`src/rtl/qspi_ctrl.sv`:
```
// Quad-SPI master for one flash and two RAM devices: command on a single line,
// then address and data four bits per SPI clock.
module qspi_ctrl (
  input  logic        clk,
  input  logic        rstn,
  input  logic        start,
  input  logic [24:0] addr,
  input  logic        write,
  input  logic [1:0]  len,
  input  logic [31:0] wdata,
  output logic        busy,
  output logic        done,
  output logic        err,
  output logic [31:0] rdata,
  input  logic [3:0]  qspi_data_in,
  output logic [3:0]  qspi_data_out,
  output logic [3:0]  qspi_data_oe,
  output logic        qspi_clk_out,
  output logic        qspi_flash_select,
  output logic        qspi_ram_a_select,
  output logic        qspi_ram_b_select
);

  typedef enum logic [2:0] {IDLE, CMD, ADDR, DUMMY, DATA, DONE} state_t;

  state_t      state, state_next;
  logic        phase;
  logic [2:0]  cnt;
  logic [24:0] addr_q;
  logic        write_q;
  logic [1:0]  len_q;
  logic [31:0] wdata_q;
  logic [31:0] rdata_q;
  logic        err_q;
  logic        reject;
  logic        active;
  logic [7:0]  cmd_byte;
  logic [23:0] addr_field;
  logic [4:0]  nib_pos;

  assign reject     = start && write && !addr[24];
  assign active     = (state == CMD) || (state == ADDR) || (state == DUMMY) || (state == DATA);
  assign cmd_byte   = write_q ? 8'h38 : 8'hEB;
  assign addr_field = addr_q[24] ? {2'b00, addr_q[21:0]} : addr_q[23:0];
  // Nibble cnt maps to byte cnt/2, high nibble on even cnt.
  assign nib_pos    = {cnt[2:1], ~cnt[0], 2'b00};

  always_ff @(posedge clk or negedge rstn) begin
    if (!rstn) state <= IDLE;
    else       state <= state_next;
  end

  always_comb begin
    state_next        = state;
    busy              = (state != IDLE);
    done              = (state == DONE);
    err               = err_q;
    rdata             = rdata_q;
    qspi_data_out     = '0;
    qspi_data_oe      = '0;
    qspi_clk_out      = active && phase;
    qspi_flash_select = 1'b1;
    qspi_ram_a_select = 1'b1;
    qspi_ram_b_select = 1'b1;

    if (active) begin
      if (!addr_q[24])     qspi_flash_select = 1'b0;
      else if (addr_q[23]) qspi_ram_b_select = 1'b0;
      else                 qspi_ram_a_select = 1'b0;
    end

    unique case (state)
      IDLE: if (start && !reject) state_next = CMD;
      CMD: begin
        qspi_data_out = {3'b000, cmd_byte[3'd7 - cnt]};
        qspi_data_oe  = 4'b0001;
        if (phase && cnt == 3'd7) state_next = ADDR;
      end
      ADDR: begin
        qspi_data_out = addr_field[{3'd5 - cnt, 2'b00} +: 4];
        qspi_data_oe  = 4'b1111;
        if (phase && cnt == 3'd5) state_next = write_q ? DATA : DUMMY;
      end
      DUMMY: if (phase && cnt == 3'd5) state_next = DATA;
      DATA: begin
        if (write_q) begin
          qspi_data_out = wdata_q[nib_pos +: 4];
          qspi_data_oe  = 4'b1111;
        end
        if (phase && cnt == {len_q, 1'b1}) state_next = DONE;
      end
      DONE: state_next = IDLE;
      default: state_next = IDLE;
    endcase
  end

  always_ff @(posedge clk or negedge rstn) begin
    if (!rstn) begin
      phase   <= 1'b0;
      cnt     <= '0;
      addr_q  <= '0;
      write_q <= 1'b0;
      len_q   <= '0;
      wdata_q <= '0;
      rdata_q <= '0;
      err_q   <= 1'b0;
    end else begin
      err_q <= (state == IDLE) && reject;

      if (state_next != state || !active) begin
        phase <= 1'b0;
        cnt   <= '0;
      end else begin
        phase <= ~phase;
        if (phase) cnt <= cnt + 3'd1;
      end

      if (state == IDLE && start && !reject) begin
        addr_q  <= addr;
        write_q <= write;
        len_q   <= len;
        wdata_q <= wdata;
        if (!write) rdata_q <= '0;
      end

      // Read data is sampled on the edge that raises the SPI clock.
      if (state == DATA && !write_q && !phase)
        rdata_q[nib_pos +: 4] <= qspi_data_in;
    end
  end

endmodule
```
`config.mk`:
```
export PLATFORM = ihp-sg13g2
export DESIGN_NAME = qspi_ctrl
export DESIGN_NICKNAME = d
export VERILOG_FILES = /design/src/rtl/qspi_ctrl.sv
export SDC_FILE = /design/constraint.sdc
export NUM_CORES = 1
export LEC_CHECK = 0
export CORE_MARGIN = 24
export CORE_UTILIZATION = 45
export CTS_CLUSTER_SIZE = 5
export DETAILED_ROUTE_END_ITERATION = 8
export DONT_BUFFER_PORTS = 1
export GPL_ROUTABILITY_DRIVEN = 0
export PLACE_DENSITY = 0.63
export SYNTH_ARGS = -nofsm -noshare
export SYNTH_HDL_FRONTEND = slang
export SYNTH_SLANG_ARGS = --single-unit
export TNS_END_PERCENT = 50
```
`constraint.sdc`:
```
create_clock -name clk -period 1.35 [get_ports clk]
set_clock_uncertainty 0.1 [all_clocks]
set_input_delay 0.135 -clock clk [delete_from_list [all_inputs] [get_ports clk]]
set_output_delay 0.135 -clock clk [all_outputs]
set_load 0.01 [all_outputs]
```
==> parameters.txt, run 1 <==
Parameter                              Value

Hold path
  Class of the tightest hold or removal check ... in -> async

Critical path
  Start point of the critical path ... cnt[0]$_DFFE_PN0P_
  Series of cell instances along the critical path ... buf_8, mux4_1, mux2_1, nand3_1, nand3_1, buf_4
  Startpoint type of the worst setup path ... register
  Critical Path AT ... 1290 ps
  Critical path's largest stage delay ... 220 ps
  Bufs and invs on worst path ... 2
  Startpoint of the worst register-to-register path ... cnt[0]$_DFFE_PN0P_
  Highest fanout seen on the critical path ... 4
  Req. time, crit path ... 1120 ps
  Critical path capture point type ... primary output
  Cell with the most instances on the worst path ... sg13g2_nand3_1
  CP max-delay cell ... sg13g2_dfrbpq_2
  Kind of cell adding the most delay to the critical path ... multiplexers
  Crit Path Class ... reg -> out

Global routing
  GR Util All Layers ... 6.97%
  Via count of the first global-routing pass ... 3,659
  Overflow left after global routing ... 0
  Largest net degree at the start of global routing ... 101
  Wire length of the first global-routing pass ... 26,700 microns
  Antenna violations before repair ... 0

Clock tree
  Maximum level of the CTS H-tree ... 4
  Clock transition at the registers of the reported paths ... 40 ps
  Number of clock sinks ... 100
  Number of CTS-inserted buffers ... 17
  TritonCTS clock tree ... done
  Worst skew pair latency ... 340 ps
  CTS max path bufs ... 2
  CTS root buffer ... sg13g2_buf_4

Yosys
  Gate Count Post-Synth ... 412
  Synth area leaders ... sg13g2_dfrbpq_1 (57%), sg13g2_mux2_1 (13%), sg13g2_o21ai_1 (5.3%)
  Synthesized netlist net count ... 479
  Yosys reg bits ... 100
  Distinct cells, synth ... 32
  Top cell type's share of synthesized area ... 57.0%
  Commonest cells post-synth ... sg13g2_dfrbpq_1 (100), sg13g2_mux2_1 (62), sg13g2_nand2_1 (54)
  Sequential area share after synthesis ... 57.0%
  Synth area leader ... sg13g2_dfrbpq_1
  Netlist area before placement ... 8590 sq um
  Flip-flop cell with the highest count after synthesis ... sg13g2_dfrbpq_1
  Share of synthesized cell area in and, or, nand and nor gates ... 11.5%
  Warnings from Yosys ... 1
  Area share of xor/xnor cells in the synthesized design ... 0.845%
  Combinational family with the most area after synthesis ... multiplexers
  Mux share of post-synthesis cell area ... 17.1%
  Compound-cell area share of the yosys netlist ... 8.19%
  Mapped Avg Cell Area ... 20.9 sq um
  Most common cell in the synthesized netlist ... sg13g2_dfrbpq_1

Power and ir drop
  Leakage power figure ... 572 nW
  Power density over the cells ... 993 nW/um^2
  Max VDD drop ... 12,700 uV
  Pwr Total ... 10.5 mW

Die
  Top-Level Pins ... 114
  Initial Util ... 47.1%
  Tapcells inserted ... 0
  Die area ... 34,700 sq um
  Floorplan Core Area ... 18,200 sq um
  Site row count ... 35
  Chip Height ... 186 microns
  Die outline width ... 186 microns

Place
  Cell area after placement ... 8650 sq um
  Post-DP HPWL ... 12,600 microns
  Buffers added on ports ... 0
  Dpl cells ... 424

Route
  Number of DRC violations after detailed-routing iteration 0 ... 172
  Routed Antenna Nets ... 0
  Post-detailed-route via-to-cell ratio ... 6.29
  Final wirelength ... 17,700 microns
  DRC errors left ... 0
  Mean routed wirelength per cell ... 33.2 microns
  Vias ... 3,364
  TritonRoute pass-1 iters ... 4

Outcome
  Result of the run ... finished with violations
  Failing checks ... negative hold slack, max-fanout violations, negative setup slack

Timing
  Time the worst path needs with I/O delays and setup ... 1530 ps
  Period utilization ... 113%
  Post-Route Hold Slack ... -185 ps
  Final slew viol count ... 0
  Rel. slew slack ... 90.9%
  Setup Viol. Count Final ... 4
  Setup ws final ... -178 ps
  Number of hold violations in the final report ... 100
  Pins over their fanout limit ... 1
  Top achievable clock speed ... 654 MHz
  Actual slew at the worst max-slew pin ... 227 ps
  Unrepaired setup endpoints after global routing ... true

Layout
  Final design area excluding fillers ... 10,600 sq um
  Area growth from synthesis to layout ... 23.5%
  Fill count ... 888
  Share of post-route cells with drive strength above 1 ... 15.5%
  Number of non-filler instances in the completed layout ... 535
  Inserted Diodes ... 0
  Layout net count ... 592

Job
  Max-cap violations ... 0
worst reg2reg max path, stage delays in order, from the launching register on:
cell	delay, ps
sg13g2_dfrbpq_2	220
sg13g2_buf_8	90
sg13g2_buf_2	90
sg13g2_buf_1	100
sg13g2_nand2_1	90
sg13g2_nor4_1	130
sg13g2_a221oi_1	130
sg13g2_o21ai_1	70
sg13g2_buf_4	130
sg13g2_nor2_1	40
power by group:
| group | internal [mW] | total [mW] | switching [mW] |
|---|---|---|---|
| clock network | 0.921 | 1.69 | 0.768 |
| logic | 1.61 | 2.61 | 1.00 |
| registers | 5.65 | 6.23 | 0.580 |
| total | 8.18 | 10.5 | 2.35 |
placed cells by master, fill, tap and decap left out, types with 4 or more instances in the layout:
cell and instances:
sg13g2_mux4_1 9, sg13g2_buf_2 14, sg13g2_o21ai_1 50, sg13g2_and2_2 4, sg13g2_dlygate4sd3_1 68, sg13g2_a21oi_1 12
sg13g2_nor3_2 4, sg13g2_nand2b_1 8, sg13g2_dfrbpq_2 7, sg13g2_inv_1 30, sg13g2_nor2_1 9, sg13g2_xnor2_1 4
sg13g2_or2_1 4, sg13g2_nand2_1 51, sg13g2_nand3_1 6, sg13g2_dfrbpq_1 93, sg13g2_buf_8 28, sg13g2_and2_1 7
sg13g2_buf_4 5, sg13g2_mux2_1 62, sg13g2_buf_1 20, sg13g2_a21oi_2 6, sg13g2_nor2b_1 4
timing repair:
action / in CTS / in global routing
gates resized for setup: 26 / 29
gates cloned: 0 / 0
pin swaps: 7 / 15
setup buffers: 6 / 7
endpoints found under the hold margin: 193 / 102
hold buffers: 68 / 1
setup endpoints to repair: 8 / 56
registers in the layout, summed over array words and instances, names as in the netlist:
| signal | cells |
|---|---|
| addr_q | 25 |
| cnt | 3 |
| err | 1 |
| len_q | 2 |
| phase | 1 |
| rdata | 32 |
| state | 3 |
| wdata_q | 32 |
| write_q | 1 |
cells by family (layout without fill, tap and decap cells):
kind of cell | count (synthesis) | after routing
multiplexers | 71 | 71
buffers and inverters | 47 | 170
flip-flops | 100 | 100
XOR/XNOR | 5 | 5
AND/OR/NAND/NOR | 115 | 115
AO/OA/AOI/OAI | 74 | 74
path summary, 6_finish.rpt:
check                      slack [ps]  cells after the start                       to
min reg2reg                       220                      1   addr_q[17]$_DFFE_PN0P_
max                              -180                      6         qspi_data_out[0]
max in group asynchronous        1260                      0   addr_q[11]$_DFFE_PN0P_
min                              -190                      0   wdata_q[2]$_DFFE_PN0P_
max reg2reg                        50                      9       cnt[0]$_DFFE_PN0P_
min in group clk                  130                      3  wdata_q[26]$_DFFE_PN0P_
area by class of cell:
class                   count  area (sq um)  share of cell area (%)
inverters                  20           120                    1.13
clock buffers              17           392                    3.69
flip-flops and latches    100          4910                    46.3
clock inverters            12          65.3                   0.616
multi-input cells         265          3290                    31.0
repair buffers            121          1830                    17.2
per-layer routing:
layer   wire length, microns  GRT usage (%)  vias up
Metal1                     -              -     1741
Metal2                  9280           16.9     1570
Metal3                  8150           11.5       53
Metal4                   304              0        0
Metal5                     0              0        -
per-stage QoR:
step	util [%]	hold slack [ps]	setup WS (ps)	setup TNS, ps
2_1_floorplan	-	130	139	0
3_3_place_gp	47.5	134	76.2	0
3_5_place_dp	47.5	139	36.8	0
4_1_cts	57.2	-135	-194	-699
5_1_grt	58.2	-147	-273	-1310
6_report	58.2	-185	-178	-605
(Power assumes the default switching activity.)
==> run 2: changes to the inputs <==
Settings changed: HOLD_SLACK_MARGIN set to 0.1.
==> run 2 against run 1 <==
Compared with the run above: the flow still finishes with violations (negative hold slack, max-fanout violations, negative setup slack); combinational power is essentially flat; largest cell class unchanged; hold slack is essentially flat; sequential power is essentially flat; utilization is the same.
==> parameters.txt, run 2 (same netlist as run 1, synthesis figures left out) <==
Parameter                              Value

Clock tree
  Maximum level of the CTS H-tree ... 4 (unchanged)
  Worst skew pair latency ... 340 ps (about the same)
  Number of clock sinks ... 100 (unchanged)
  CTS root buffer ... sg13g2_buf_4
  Number of CTS-inserted buffers ... 17 (unchanged)
  TritonCTS clock tree ... done
  Clock transition at the registers of the reported paths ... 40 ps (about the same)
  CTS max path bufs ... 2 (unchanged)

Global routing
  Largest net degree at the start of global routing ... 101 (unchanged)
  GR Util All Layers ... 6.97% (unchanged)
  Antenna violations before repair ... 0 (unchanged)
  Via count of the first global-routing pass ... 3,661 (+0.055%)
  Overflow left after global routing ... 0 (unchanged)
  Wire length of the first global-routing pass ... 26,700 microns (unchanged)

Power and ir drop
  Max VDD drop ... 12,700 uV (-0.17%)
  Pwr Total ... 10.5 mW (about the same)
  Power density over the cells ... 992 nW/um^2 (about the same)
  Leakage power figure ... 572 nW (unchanged)

Critical path
  Startpoint type of the worst setup path ... register
  Crit Path Class ... reg -> out
  Critical Path AT ... 1290 ps (about the same)
  Highest fanout seen on the critical path ... 4 (unchanged)
  Critical path capture point type ... primary output
  FF-to-FF path depth ... 8 (-1)
  Worst setup slack for register-to-register paths ... 60 ps (about the same)
  Req. time, crit path ... 1120 ps (about the same)

Timing
  Setup Viol. Count Final ... 4 (unchanged)
  Period utilization ... 113% (-0.40 points)
  Number of hold violations in the final report ... 100 (unchanged)
  Setup ws final ... -173 ps (+5.46 ps)
  Actual slew at the worst max-slew pin ... 224 ps (-3.68 ps)
  Rel. slew slack ... 91.1% (+0.15 points)
  Time the worst path needs with I/O delays and setup ... 1520 ps (-5.45 ps)
  Final slew viol count ... 0 (unchanged)
  Unrepaired setup endpoints after global routing ... true
  Pins over their fanout limit ... 1 (unchanged)
  Post-Route Hold Slack ... -185 ps (+0.150 ps)
  Top achievable clock speed ... 657 MHz (+0.36%)

Die
  Chip Height ... 186 microns (unchanged)
  Die area ... 34,700 sq um (unchanged)
  Site row count ... 35 (unchanged)
  Tapcells inserted ... 0 (unchanged)
  Die outline width ... 186 microns (unchanged)
  Top-Level Pins ... 114 (unchanged)
  Floorplan Core Area ... 18,200 sq um (unchanged)
  Initial Util ... 47.1% (unchanged)

Hold path
  Class of the tightest hold or removal check ... in -> async

Route
  Mean routed wirelength per cell ... 33.1 microns (-0.15%)
  DRC errors left ... 0 (unchanged)
  Vias ... 3,365 (+0.030%)
  TritonRoute pass-1 iters ... 4 (unchanged)
  Routed Antenna Nets ... 0 (unchanged)
  Final wirelength ... 17,700 microns (-0.15%)
  Number of DRC violations after detailed-routing iteration 0 ... 151 (-12%)
  Post-detailed-route via-to-cell ratio ... 6.29 (about the same)

Place
  Buffers added on ports ... 0 (unchanged)
  Dpl cells ... 424 (unchanged)
  Post-DP HPWL ... 12,600 microns (unchanged)
  Cell area after placement ... 8650 sq um (unchanged)

Layout
  Area growth from synthesis to layout ... 23.5% (unchanged)
  Multi-input combinational cell area ... 3290 sq um (unchanged)
  Layout net count ... 592 (unchanged)
  Area taken by flip-flops and latches ... 4910 sq um (unchanged)
  Inserted Diodes ... 0 (unchanged)
  Fill count ... 888 (unchanged)
  Number of non-filler instances in the completed layout ... 535 (unchanged)
  Final design area excluding fillers ... 10,600 sq um (unchanged)
  Commonest cells after routing, fill and taps aside ... sg13g2_dfrbpq_1 (93), sg13g2_dlygate4sd3_1 (68), sg13g2_mux2_1 (62), sg13g2_nand2_1 (51), sg13g2_o21ai_1 (50)
  Share of post-route cells with drive strength above 1 ... 15.5% (unchanged)
  Most common cell after layout, fill and taps aside ... sg13g2_dfrbpq_1

Outcome
  Result of the run ... finished with violations
  Failing checks ... negative hold slack, max-fanout violations, negative setup slack

Job
  Max-cap violations ... 0 (unchanged)
run 2: cell counts in the layout (fill, tap and decap cells not counted):
Identical to the previous run, type by type.
run 2: repair_timing:
| item | 4_1_cts | 5_1_grt |
|---|---|---|
| endpoints found under the setup margin | 8 | 56 |
| setup buffers | 6 | 7 |
| hold buffers | 68 | 1 |
| hold endpoints to repair | 193 | 102 |
| resized for setup | 26 | 29 |
| pin swaps | 7 | 15 |
run 2: stage by stage:
stage | setup TNS [ps] | worst slack [ps] | util, % | hold WS [ps]
after floorplan | 0 | 139 | - | 130
final | -596 | -173 | 58.2 | -185
after CTS | -699 | -194 | 57.2 | -135
after global routing | -1310 | -273 | 58.2 | -147
after detailed placement | 0 | 36.8 | 47.5 | 139
after global placement | 0 | 76.2 | 47.5 | 134
run 2: area by class of cell:
class                      instances  share of cell area (%)
multi-input combinational        265                    31.0
clock inverter                    12                   0.616
timing repair buffer             121                    17.2
inverter                          20                    1.13
sequential                       100                    46.3
clock buffer                      17                    3.69
run 2: critical path, stage by stage, from the launching register on:
cell             delay, ps
sg13g2_dfrbpq_2        220
sg13g2_buf_8            90
sg13g2_mux4_1          210
sg13g2_mux2_1          130
sg13g2_nand3_1          50
sg13g2_nand3_1         130
sg13g2_buf_4           120
run 2: layer usage:
metal	global-route usage, %	wire [microns]
Metal5	0	0
Metal3	11.5	8140
Metal4	0	311
Metal2	16.9	9270
run 2: worst paths after layout:
path / startpoint / end
max: cnt[0]$_DFFE_PN0P_ / qspi_data_out[0]
min: rstn / wdata_q[2]$_DFFE_PN0P_
max reg2reg: cnt[0]$_DFFE_PN0P_ / rdata[21]$_DFF_PN0_
min reg2reg: addr_q[17]$_DFFE_PN0P_ / addr_q[17]$_DFFE_PN0P_
max in group asynchronous: rstn / addr_q[11]$_DFFE_PN0P_
min in group clk: addr[24] / wdata_q[26]$_DFFE_PN0P_
run 2: power breakdown:
| part | total (mW) | switching [mW] | internal (mW) |
|---|---|---|---|
| Sequential | 6.23 | 0.580 | 5.65 |
| Combinational | 2.61 | 0.999 | 1.61 |
| Clock | 1.69 | 0.767 | 0.921 |
| Total | 10.5 | 2.35 | 8.18 |
==> run 3: changes to the inputs <==
Clock period 1.35 ns to 1.7 ns, I/O delays scaled along.
==> run 3 against run 2 <==
Compared with the run above: the run ends with negative hold slack, max-fanout violations unresolved; combinational power is 28% lower; critical path depth did not move; clock-buffer cell count unchanged; wire length decreased by 2.0%; largest cell class unchanged.
==> parameters.txt, run 3 (same netlist as run 1, synthesis figures left out) <==
Parameter                              Value

Timing
  Rel. slew slack ... 90.7% (-0.37 points)
  Period utilization ... 94.9%
  Setup Viol. Count Final ... 0 (-4)
  Unrepaired setup endpoints after global routing ... true
  Top achievable clock speed ... 620 MHz
  Time the worst path needs with I/O delays and setup ... 1610 ps
  Pins over their fanout limit ... 1 (unchanged)
  Actual slew at the worst max-slew pin ... 233 ps (+9.31 ps)
  Final slew viol count ... 0 (unchanged)
  Setup ws final ... 86.9 ps (+260 ps)
  Number of hold violations in the final report ... 100 (unchanged)
  Post-Route Hold Slack ... -146 ps (+38.9 ps)

Route
  Metal3 Wirelength ... 7840 microns (-3.6%)
  Mean routed wirelength per cell ... 33.4 microns (+1.0%)
  Post-detailed-route via-to-cell ratio ... 6.45 (+2.5%)
  DRC errors left ... 0 (unchanged)
  Routed length on Metal4 ... 272 microns (-13%)
  Routed Antenna Nets ... 0 (unchanged)
  Number of DRC violations after detailed-routing iteration 0 ... 159 (+5.3%)
  Final wirelength ... 17,400 microns (-2.0%)
  TritonRoute pass-1 iters ... 4 (unchanged)
  Vias ... 3,347 (-0.53%)
  Metal2 wire length ... 9240 microns (-0.30%)

Place
  Post-DP HPWL ... 12,700 microns (+0.74%)
  Buffers added on ports ... 0 (unchanged)
  Worst slack at placement ... 235 ps (+198 ps)

Critical path
  CP max-delay cell ... sg13g2_dfrbpq_2
  Highest fanout seen on the critical path ... 7 (+3)
  FF-to-FF path depth ... 5 (-3)
  Critical path capture point type ... primary output
  Critical Path AT ... 1340 ps (+50 ps)
  Startpoint type of the worst setup path ... register
  Critical path's largest stage delay ... 240 ps (+20 ps)
  Worst r2r dst ... addr_q[24]$_DFFE_PN0P_
  Worst setup slack for register-to-register paths ... 160 ps (+100 ps)
  Series of cell instances along the critical path ... buf_8, mux4_1, mux2_1, nand3_1, nand3_1, buf_4
  Crit Path Class ... reg -> out
  Start point of the critical path ... cnt[0]$_DFFE_PN0P_
  Capture point of the critical path ... qspi_data_out[0]
  Cell with the most instances on the worst path ... sg13g2_nand3_1
  Req. time, crit path ... 1430 ps (+310 ps)
  Startpoint of the worst register-to-register path ... state[0]$_DFF_PN0_

Power and ir drop
  Max VDD drop ... 21,200 uV (+67%)
  Power density over the cells ... 796 nW/um^2 (-20%)
  Leakage power figure ... 581 nW (+1.6%)

Global routing
  Via count of the first global-routing pass ... 3,512 (-4.1%)
  GR Util All Layers ... 6.77% (-0.19 points)
  Antenna violations before repair ... 0 (unchanged)
  Global-route track usage on Metal4 ... 0.0653% (+0.065 points)
  Metal3 demand-to-capacity share in global routing ... 11.0% (-0.59 points)
  Layer with the highest usage after global routing ... Metal2
  Metal2 usage ... 16.7% (-0.20 points)
  Overflow left after global routing ... 0 (unchanged)
  Largest net degree at the start of global routing ... 101 (unchanged)
  Wire length of the first global-routing pass ... 25,900 microns (-3.2%)

Layout
  Layout net count ... 576 (-2.7%)
  Area growth from synthesis to layout ... 18.7%
  Share of post-route cells with drive strength above 1 ... 9.44% (-6.1 points)
  Core occupancy in the finished layout ... 56.0% (-2.2 points)
  Inserted Diodes ... 0 (unchanged)
  Area taken by flip-flops and latches ... 4900 sq um (-0.15%)
  Most common cell after layout, fill and taps aside ... sg13g2_dfrbpq_1
  Fill count ... 928 (+4.5%)
  Commonest cells after routing, fill and taps aside ... sg13g2_dfrbpq_1 (97), sg13g2_dlygate4sd3_1 (70), sg13g2_mux2_1 (62), sg13g2_nand2_1 (54), sg13g2_o21ai_1 (50)
  Multi-input combinational cell area ... 3240 sq um (-1.4%)

Outcome
  Failing checks ... negative hold slack, max-fanout violations
  Result of the run ... finished with violations

Clock tree
  Number of clock sinks ... 100 (unchanged)
  CTS root buffer ... sg13g2_buf_4
  Maximum level of the CTS H-tree ... 4 (unchanged)
  Worst skew pair latency ... 330 ps (about the same)
  Clock transition at the registers of the reported paths ... 40 ps (about the same)
  Number of CTS-inserted buffers ... 17 (unchanged)
  TritonCTS clock tree ... done
  CTS max path bufs ... 2 (unchanged)
  Number of hold-repair buffers added at the cts stage ... 70 (+2.9%)

Die
  Die area ... 34,700 sq um (unchanged)
  Site row count ... 35 (unchanged)
  Chip Height ... 186 microns (unchanged)
  Tapcells inserted ... 0 (unchanged)
  Initial Util ... 47.1% (unchanged)
  Die outline width ... 186 microns (unchanged)
  Top-Level Pins ... 114 (unchanged)
  Floorplan Core Area ... 18,200 sq um (unchanged)

Job
  Max-cap violations ... 0 (unchanged)

Hold path
  Class of the tightest hold or removal check ... in -> async
==> run 3: cell types whose count changed in the layout (fill, tap and decap cells not counted), sizes merged <==
cell / delta
dlygate4sd3: +2
buf: -17
dlygate4sd2: -1
==> run 3: area by class of cell <==
| cell class | instances | area share (%) |
|---|---|---|
| flip-flops and latches | 100 | 48.1 |
| multi-input cells | 265 | 31.8 |
| repair buffers | 105 | 14.5 |
| clock buffers | 17 | 3.84 |
| inverters | 20 | 1.10 |
| clock inverters | 12 | 0.640 |
==> run 3: worst min path at each step <==
stage	from	end	slack [ps]	cells past startpoint
after CTS	rstn	wdata_q[2]$_DFFE_PN0P_	-90	0
after floorplan	rstn	addr_q[0]$_DFFE_PN0P_	170	0
after detailed placement	qspi_data_in[3]	rdata[23]$_DFF_PN0_	170	2
final	rstn	wdata_q[8]$_DFFE_PN0P_	-150	0
after global placement	qspi_data_in[3]	rdata[23]$_DFF_PN0_	170	2
after global routing	rstn	wdata_q[8]$_DFFE_PN0P_	-90	0
==> run 3: repair_timing <==
item	4_1_cts	5_1_grt
cloned	0	0
endpoints found under the hold margin	193	100
pin swaps	1	3
resized for setup	5	11
setup buffers	0	6
endpoints found under the setup margin	4	4
==> run 3: metrics by stage <==
step | instances | cell area (sq um) | power [mW] | hold WS, ps | setup TNS, ps
after global placement | 414 | 8490 | 6.60 | 172 | 0
after detailed placement | 414 | 8490 | 6.65 | 172 | 0
after floorplan | 412 | 8590 | 6.20 | 165 | 0
after global routing | 519 | 10200 | 8.52 | -94.2 | -1.86
final | 519 | 10200 | 8.12 | -146 | 0
after CTS | 513 | 10100 | 8.11 | -86.3 | 0
==> run 3: critical path: cells and delay by family, from the launching register on <==
| kind | cells | cell delay (ps) |
|---|---|---|
| multiplexers | 2 | 370 |
| flip-flops | 1 | 240 |
| buffers and inverters | 2 | 240 |
| AND/OR/NAND/NOR | 2 | 180 |
==> run 3: report_power, final <==
group	total (mW)	switching, mW	internal [mW]
combinational	1.88	0.753	1.13
clock	1.31	0.579	0.731
sequential	4.93	0.444	4.48
total	8.12	1.78	6.34
==> run 3: layer usage <==
layer	part of all wire (%)	up-vias
Metal3	45	66
Metal5	0	-
Metal4	1.6	0
Metal2	53	1574
Metal1	-	1707
